[src/rtl/spi_pkg.sv]
// Shared SPI link constants: bus mode, receiver state encoding and sizing helpers.
package spi_pkg;

    localparam int unsigned CPOL           = 1;
    localparam int unsigned CPHA           = 1;
    localparam int unsigned DATA_W_DEF     = 8;
    localparam int unsigned MIN_OVERSAMPLE = 8;

    typedef enum logic {
        IDLE = 1'b0,
        RECV = 1'b1
    } state_t;

    // Width of a counter that must hold 0 .. n-1.
    function automatic int unsigned cnt_width(input int unsigned n);
        return (n <= 2) ? 1 : $clog2(n);
    endfunction

endpackage

[src/rtl/spi_sync_edge.sv]
// Multi-flop synchronizer for one asynchronous level, with rise/fall detection
// against one extra register stage.
module spi_sync_edge #(
    parameter int unsigned SYNC_STAGES = 2,
    parameter logic        RST_VAL     = 1'b0
) (
    input  logic In_clk,
    input  logic In_rst_n,
    input  logic din,
    output logic sync,
    output logic rise_c,
    output logic fall_c
);

    logic [SYNC_STAGES-1:0] chain;
    logic                   dly;

    always_ff @(posedge In_clk or negedge In_rst_n) begin
        if (!In_rst_n) begin
            chain <= {SYNC_STAGES{RST_VAL}};
            dly   <= RST_VAL;
        end else begin
            chain <= {chain[SYNC_STAGES-2:0], din};
            dly   <= chain[SYNC_STAGES-1];
        end
    end

    assign sync   = chain[SYNC_STAGES-1];
    assign rise_c = sync & ~dly;
    assign fall_c = ~sync & dly;

endmodule

[src/rtl/spi_slave_rx_mode3.sv]
// SPI mode-3 slave receiver, MSB first, oversampled in the In_clk domain.
// Emits each completed word with a one-cycle valid and flags partial-word aborts.
module spi_slave_rx_mode3
    import spi_pkg::*;
#(
    parameter int unsigned DATA_W      = DATA_W_DEF,
    parameter int unsigned SYNC_STAGES = 2
) (
    input  logic              In_clk,
    input  logic              In_rst_n,
    input  logic              In_spi_cs_n,
    input  logic              In_spi_sclk,
    input  logic              In_spi_mosi,
    output logic [DATA_W-1:0] Out_rx_data,
    output logic              Out_rx_valid,
    output logic              Out_rx_busy,
    output logic              Out_frame_err
);

    localparam int unsigned CNT_W          = cnt_width(DATA_W);
    localparam int unsigned SETTLE         = SYNC_STAGES + 1;
    localparam int unsigned SETTLE_W       = cnt_width(SETTLE + 1);
    localparam bit          SAMPLE_ON_RISE = (CPOL == CPHA);

    logic cs_s, cs_rise_c, cs_fall_c;
    logic sclk_level_unused, sclk_rise_c, sclk_fall_c;
    logic sample_c;
    logic mosi_s;
    logic [SYNC_STAGES-1:0] mosi_chain;

    spi_sync_edge #(
        .SYNC_STAGES (SYNC_STAGES),
        .RST_VAL     (1'b1)
    ) u_sync_cs (
        .In_clk   (In_clk),
        .In_rst_n (In_rst_n),
        .din      (In_spi_cs_n),
        .sync     (cs_s),
        .rise_c   (cs_rise_c),
        .fall_c   (cs_fall_c)
    );

    spi_sync_edge #(
        .SYNC_STAGES (SYNC_STAGES),
        .RST_VAL     (1'(CPOL))
    ) u_sync_sclk (
        .In_clk   (In_clk),
        .In_rst_n (In_rst_n),
        .din      (In_spi_sclk),
        .sync     (sclk_level_unused),
        .rise_c   (sclk_rise_c),
        .fall_c   (sclk_fall_c)
    );

    // MOSI gets the same depth as SCLK so data stays aligned to the sampling edge.
    always_ff @(posedge In_clk or negedge In_rst_n) begin
        if (!In_rst_n) begin
            mosi_chain <= '0;
        end else begin
            mosi_chain <= {mosi_chain[SYNC_STAGES-2:0], In_spi_mosi};
        end
    end

    assign mosi_s   = mosi_chain[SYNC_STAGES-1];
    assign sample_c = SAMPLE_ON_RISE ? sclk_rise_c : sclk_fall_c;

    // A CS already low at reset release must not open a frame: arm only after
    // the sync chain has refilled and CS has been seen high.
    logic [SETTLE_W-1:0] settle_cnt;
    logic                cs_armed;

    always_ff @(posedge In_clk or negedge In_rst_n) begin
        if (!In_rst_n) begin
            settle_cnt <= '0;
            cs_armed   <= 1'b0;
        end else begin
            if (settle_cnt != SETTLE_W'(SETTLE)) begin
                settle_cnt <= settle_cnt + SETTLE_W'(1);
            end
            if ((settle_cnt == SETTLE_W'(SETTLE)) && cs_s) begin
                cs_armed <= 1'b1;
            end
        end
    end

    state_t              state, state_nxt;
    logic [CNT_W-1:0]    bit_cnt, bit_cnt_nxt;
    logic [DATA_W-1:0]   shift, shift_nxt;
    logic [DATA_W-1:0]   rx_data_nxt;
    logic                rx_valid_nxt;
    logic                frame_err_nxt;

    always_ff @(posedge In_clk or negedge In_rst_n) begin
        if (!In_rst_n) begin
            state         <= IDLE;
            bit_cnt       <= '0;
            shift         <= '0;
            Out_rx_data   <= '0;
            Out_rx_valid  <= 1'b0;
            Out_rx_busy   <= 1'b0;
            Out_frame_err <= 1'b0;
        end else begin
            state         <= state_nxt;
            bit_cnt       <= bit_cnt_nxt;
            shift         <= shift_nxt;
            Out_rx_data   <= rx_data_nxt;
            Out_rx_valid  <= rx_valid_nxt;
            Out_rx_busy   <= (state_nxt == RECV);
            Out_frame_err <= frame_err_nxt;
        end
    end

    // CS deassertion takes priority over a coincident sample edge.
    always_comb begin
        state_nxt     = state;
        bit_cnt_nxt   = bit_cnt;
        shift_nxt     = shift;
        rx_data_nxt   = Out_rx_data;
        rx_valid_nxt  = 1'b0;
        frame_err_nxt = 1'b0;

        case (state)
            IDLE: begin
                if (cs_fall_c && cs_armed) begin
                    bit_cnt_nxt = '0;
                    shift_nxt   = '0;
                    state_nxt   = RECV;
                end
            end
            RECV: begin
                if (cs_rise_c) begin
                    frame_err_nxt = (bit_cnt != '0);
                    bit_cnt_nxt   = '0;
                    state_nxt     = IDLE;
                end else if (sample_c) begin
                    shift_nxt = {shift[DATA_W-2:0], mosi_s};
                    if (bit_cnt == CNT_W'(DATA_W - 1)) begin
                        bit_cnt_nxt  = '0;
                        rx_data_nxt  = {shift[DATA_W-2:0], mosi_s};
                        rx_valid_nxt = 1'b1;
                    end else begin
                        bit_cnt_nxt = bit_cnt + CNT_W'(1);
                    end
                end
            end
            default: begin
                state_nxt = IDLE;
            end
        endcase
    end

endmodule

[config.mk]
export PLATFORM = ihp-sg13g2
export DESIGN_NAME = spi_slave_rx_mode3
export DESIGN_NICKNAME = d
export VERILOG_FILES = /design/src/rtl/spi_pkg.sv /design/src/rtl/spi_sync_edge.sv /design/src/rtl/spi_slave_rx_mode3.sv
export SDC_FILE = /design/constraint.sdc
export NUM_CORES = 1
export LEC_CHECK = 0
export BUFFER_PORTS_ARGS = -buffer_cell sg13g2_buf_2
export CORE_MARGIN = 20
export CORE_UTILIZATION = 53
export CTS_BUF_LIST = sg13g2_buf_8
export DETAILED_ROUTE_END_ITERATION = 16
export PLACE_DENSITY = 0.88
export SLEW_MARGIN = 15
export SYNTH_ARGS = -nofsm -noshare
export SYNTH_HDL_FRONTEND = slang
export SYNTH_SLANG_ARGS = --single-unit
export TNS_END_PERCENT = 20
[constraint.sdc]
create_clock -name In_clk -period 1.84 [get_ports In_clk]
set_clock_uncertainty 0.2 [all_clocks]
set_input_delay 0.276 -clock In_clk [delete_from_list [all_inputs] [get_ports In_clk]]
set_output_delay 0.276 -clock In_clk [all_outputs]
set_load 0.01 [all_outputs]
==> results.sh <==
export IMPL_status="finished, violations left"
export IMPL_violations="negative hold slack"
export IMPL_final_area_mm2=0.00261
export IMPL_tightest_slew_ns=0.228
export IMPL_first_iter_violations=65
export IMPL_cts_inserted_buffers=9
export IMPL_netlist_instances=93
export IMPL_grt_start_max_net_pins=9
export IMPL_drv_slew=0
export IMPL_portBuffers=15
export IMPL_setup_viol=0
export IMPL_gp_congestion=0.473
export IMPL_finalHoldViolations=1
export IMPL_end_kind="register"
export IMPL_placed_area_mm2=0.00235
export IMPL_syn_area_mm2=0.00221
export IMPL_cp_top_family="simple AND/OR/NAND/NOR gates"
export IMPL_hold_class="register to register"
export IMPL_fin_crit_ns=1.42
export IMPL_cpPeakStageDelay_ns=0.22
export IMPL_synth_common_cells="32 x dfrbpq_1, 11 x nand2_1, 10 x inv_1"
export IMPL_dieArea_mm2=0.0109
export IMPL_fillers=159
export IMPL_clkTransAtPathRegs_ns=0.02
export IMPL_drc_errors=0
export IMPL_cts_resized_gates=0
export IMPL_rsz0062_at_grt="false"
export IMPL_wl_um=3130
export IMPL_p_leak_nw=103
export IMPL_reg2reg_slack_ns=0.42
export IMPL_yosys_warnings=1
export IMPL_drive_gt1_frac=0.226
export IMPL_fin_setup_tns_ns=0
export IMPL_clock_path_buffers=2
export IMPL_worstSetupPathType="register to register"
export IMPL_clock_sinks=32
export IMPL_firstDrtPassIters=4
export IMPL_yosysSeqAreaShare=0.708
export IMPL_synth_top_area_share=0.708
export IMPL_whs_ns=-0.00163
export IMPL_path_cells="nand2b_1, and3_1, and4_1, buf_1, mux2_1"
export IMPL_relSlewSlack=0.909
export IMPL_antenna_left=0
export IMPL_synth_flop_cell="dfrbpq_1"
export IMPL_powerDensity_mw_per_mm2=602
export IMPL_wl_per_cell_um=25.2
export IMPL_yosysMostFrequentCell="dfrbpq_1"
export IMPL_ir_drop_mv=2.91
export IMPL_grt_pass1_wl_um=5120
export IMPL_synth_largest_area_cell="dfrbpq_1"
export IMPL_antenna_found_initial=0
export IMPL_grt_overflow=0
export IMPL_syn_area_per_cell_um2=23.8
export IMPL_arrival_ns=1.26
export IMPL_fmax_mhz=707
export IMPL_critPathSlowestCell="mux2_1"
export IMPL_clock_latency_ns=0.16
export IMPL_critPathBufInv=1
export IMPL_vias=735
export IMPL_fin_nets=131
export IMPL_grt_pass1_vias=794
export IMPL_cts_hold_buf=3
export IMPL_num_rows=16
export IMPL_start_kind="register"
export IMPL_synth_nets=98
export IMPL_dp_hpwl_um=2140
export IMPL_grt_use_total=0.0465
export IMPL_coreArea_mm2=0.00389
export IMPL_htreeDepth=3
export IMPL_initial_core_util=0.569
export IMPL_path_max_fanout=8
export IMPL_tritoncts="done"
export IMPL_die_x_um=105
export IMPL_root_buffer="buf_8"
export IMPL_ios=16
export IMPL_cts_setup_buffers=0
export IMPL_tapCellCount=0
export IMPL_area_delta_synth_final_pct=17.9
export IMPL_drv_cap=0
export IMPL_fin_crit_sh=0.769
export IMPL_cp_required_ns=1.68
export IMPL_diodes=0
export IMPL_synth_area_leaders="dfrbpq_1 71%, mux2_1 6.6%, o21ai_1 3.7%"
export IMPL_die_h_um=105
export IMPL_drv_fanout=0
export IMPL_synth_seq_cells=32
export IMPL_ys_types=19
export IMPL_viasPerCell=5.93
-- per-stage QoR --
step / utilization / setup slack [ns] / cells / hold slack [ns] / total power (W)
6_report: 0.671 / 0.425 / 124 / -0.00163 / 0.00157
5_1_grt: 0.671 / 0.326 / 124 / 0.00398 / 0.00162
4_1_cts: 0.671 / 0.422 / 124 / 0.00244 / 0.00158
3_5_place_dp: 0.604 / 0.424 / 112 / -0.0158 / 0.00104
3_3_place_gp: 0.604 / 0.510 / 112 / -0.0155 / 0.00103
2_1_floorplan: - / 0.609 / 93 / -0.0164 / 0.00101
-- routing by layer --
metal | GRT usage | wire length (um)
Metal2 | 0.118 | 1700
Metal3 | 0.0713 | 1280
Metal4 | 0.00318 | 134
Metal5 | 0 | 6
-- cell families (layout without fill, tap and decap cells) --
logic type             Yosys count  after routing  share of synthesized area
AND/OR/NAND/NOR                 30             30                      0.128
buffers and inverters           12             43                     0.0459
flip-flops                      32             32                      0.708
AO/OA/AOI/OAI                    9              9                     0.0369
multiplexers                     9              9                     0.0746
XOR/XNOR                         1              1                    0.00656
-- flip-flops by register name, indices dropped and copies added (netlist names), 2 cells and up --
register,cells
shift,7
settle_cnt,2
bit_cnt,3
Out_rx_data,8
u_sync_cs.chain,2
mosi_chain,2
u_sync_sclk.chain,2
-- worst paths after layout --
check / from / to / cells after the start
min reg2reg: mosi_chain[0] / mosi_chain[1] / 0
max in group asynchronous: In_rst_n / Out_rx_data[7] / 3
min in group asynchronous: In_rst_n / shift[4] / 1
min: mosi_chain[0] / mosi_chain[1] / 0
max reg2reg: u_sync_cs.chain[1] / Out_rx_data[7] / 5
max: u_sync_cs.chain[1] / Out_rx_data[7] / 5
-- power by group --
| part | switching [W] | internal (W) |
|---|---|---|
| clock | 0.000178 | 0.000357 |
| combinational | 0.0000304 | 0.0000239 |
| sequential | 0.0000162 | 0.000965 |
| total | 0.000225 | 0.00135 |
-- cell usage in the layout, fill, tap and decap left out, types with 3 or more instances in the layout --
cell	count
buf_2	16
dlygate4sd3_1	3
nand2_1	11
nand3_1	4
nand2b_1	4
buf_1	5
o21ai_1	9
inv_1	10
buf_8	9
dfrbpq_1	32
mux2_1	8
-- layout make-up --
class	instances	area (um^2)	share of cell area
sequential	32	1570	0.601
multi-input combinational	49	544	0.209
timing repair buffer	24	230	0.0883
clock buffer	9	212	0.0814
inverter	10	54.4	0.0209
Note: power is estimated with default switching activity, not from simulation.
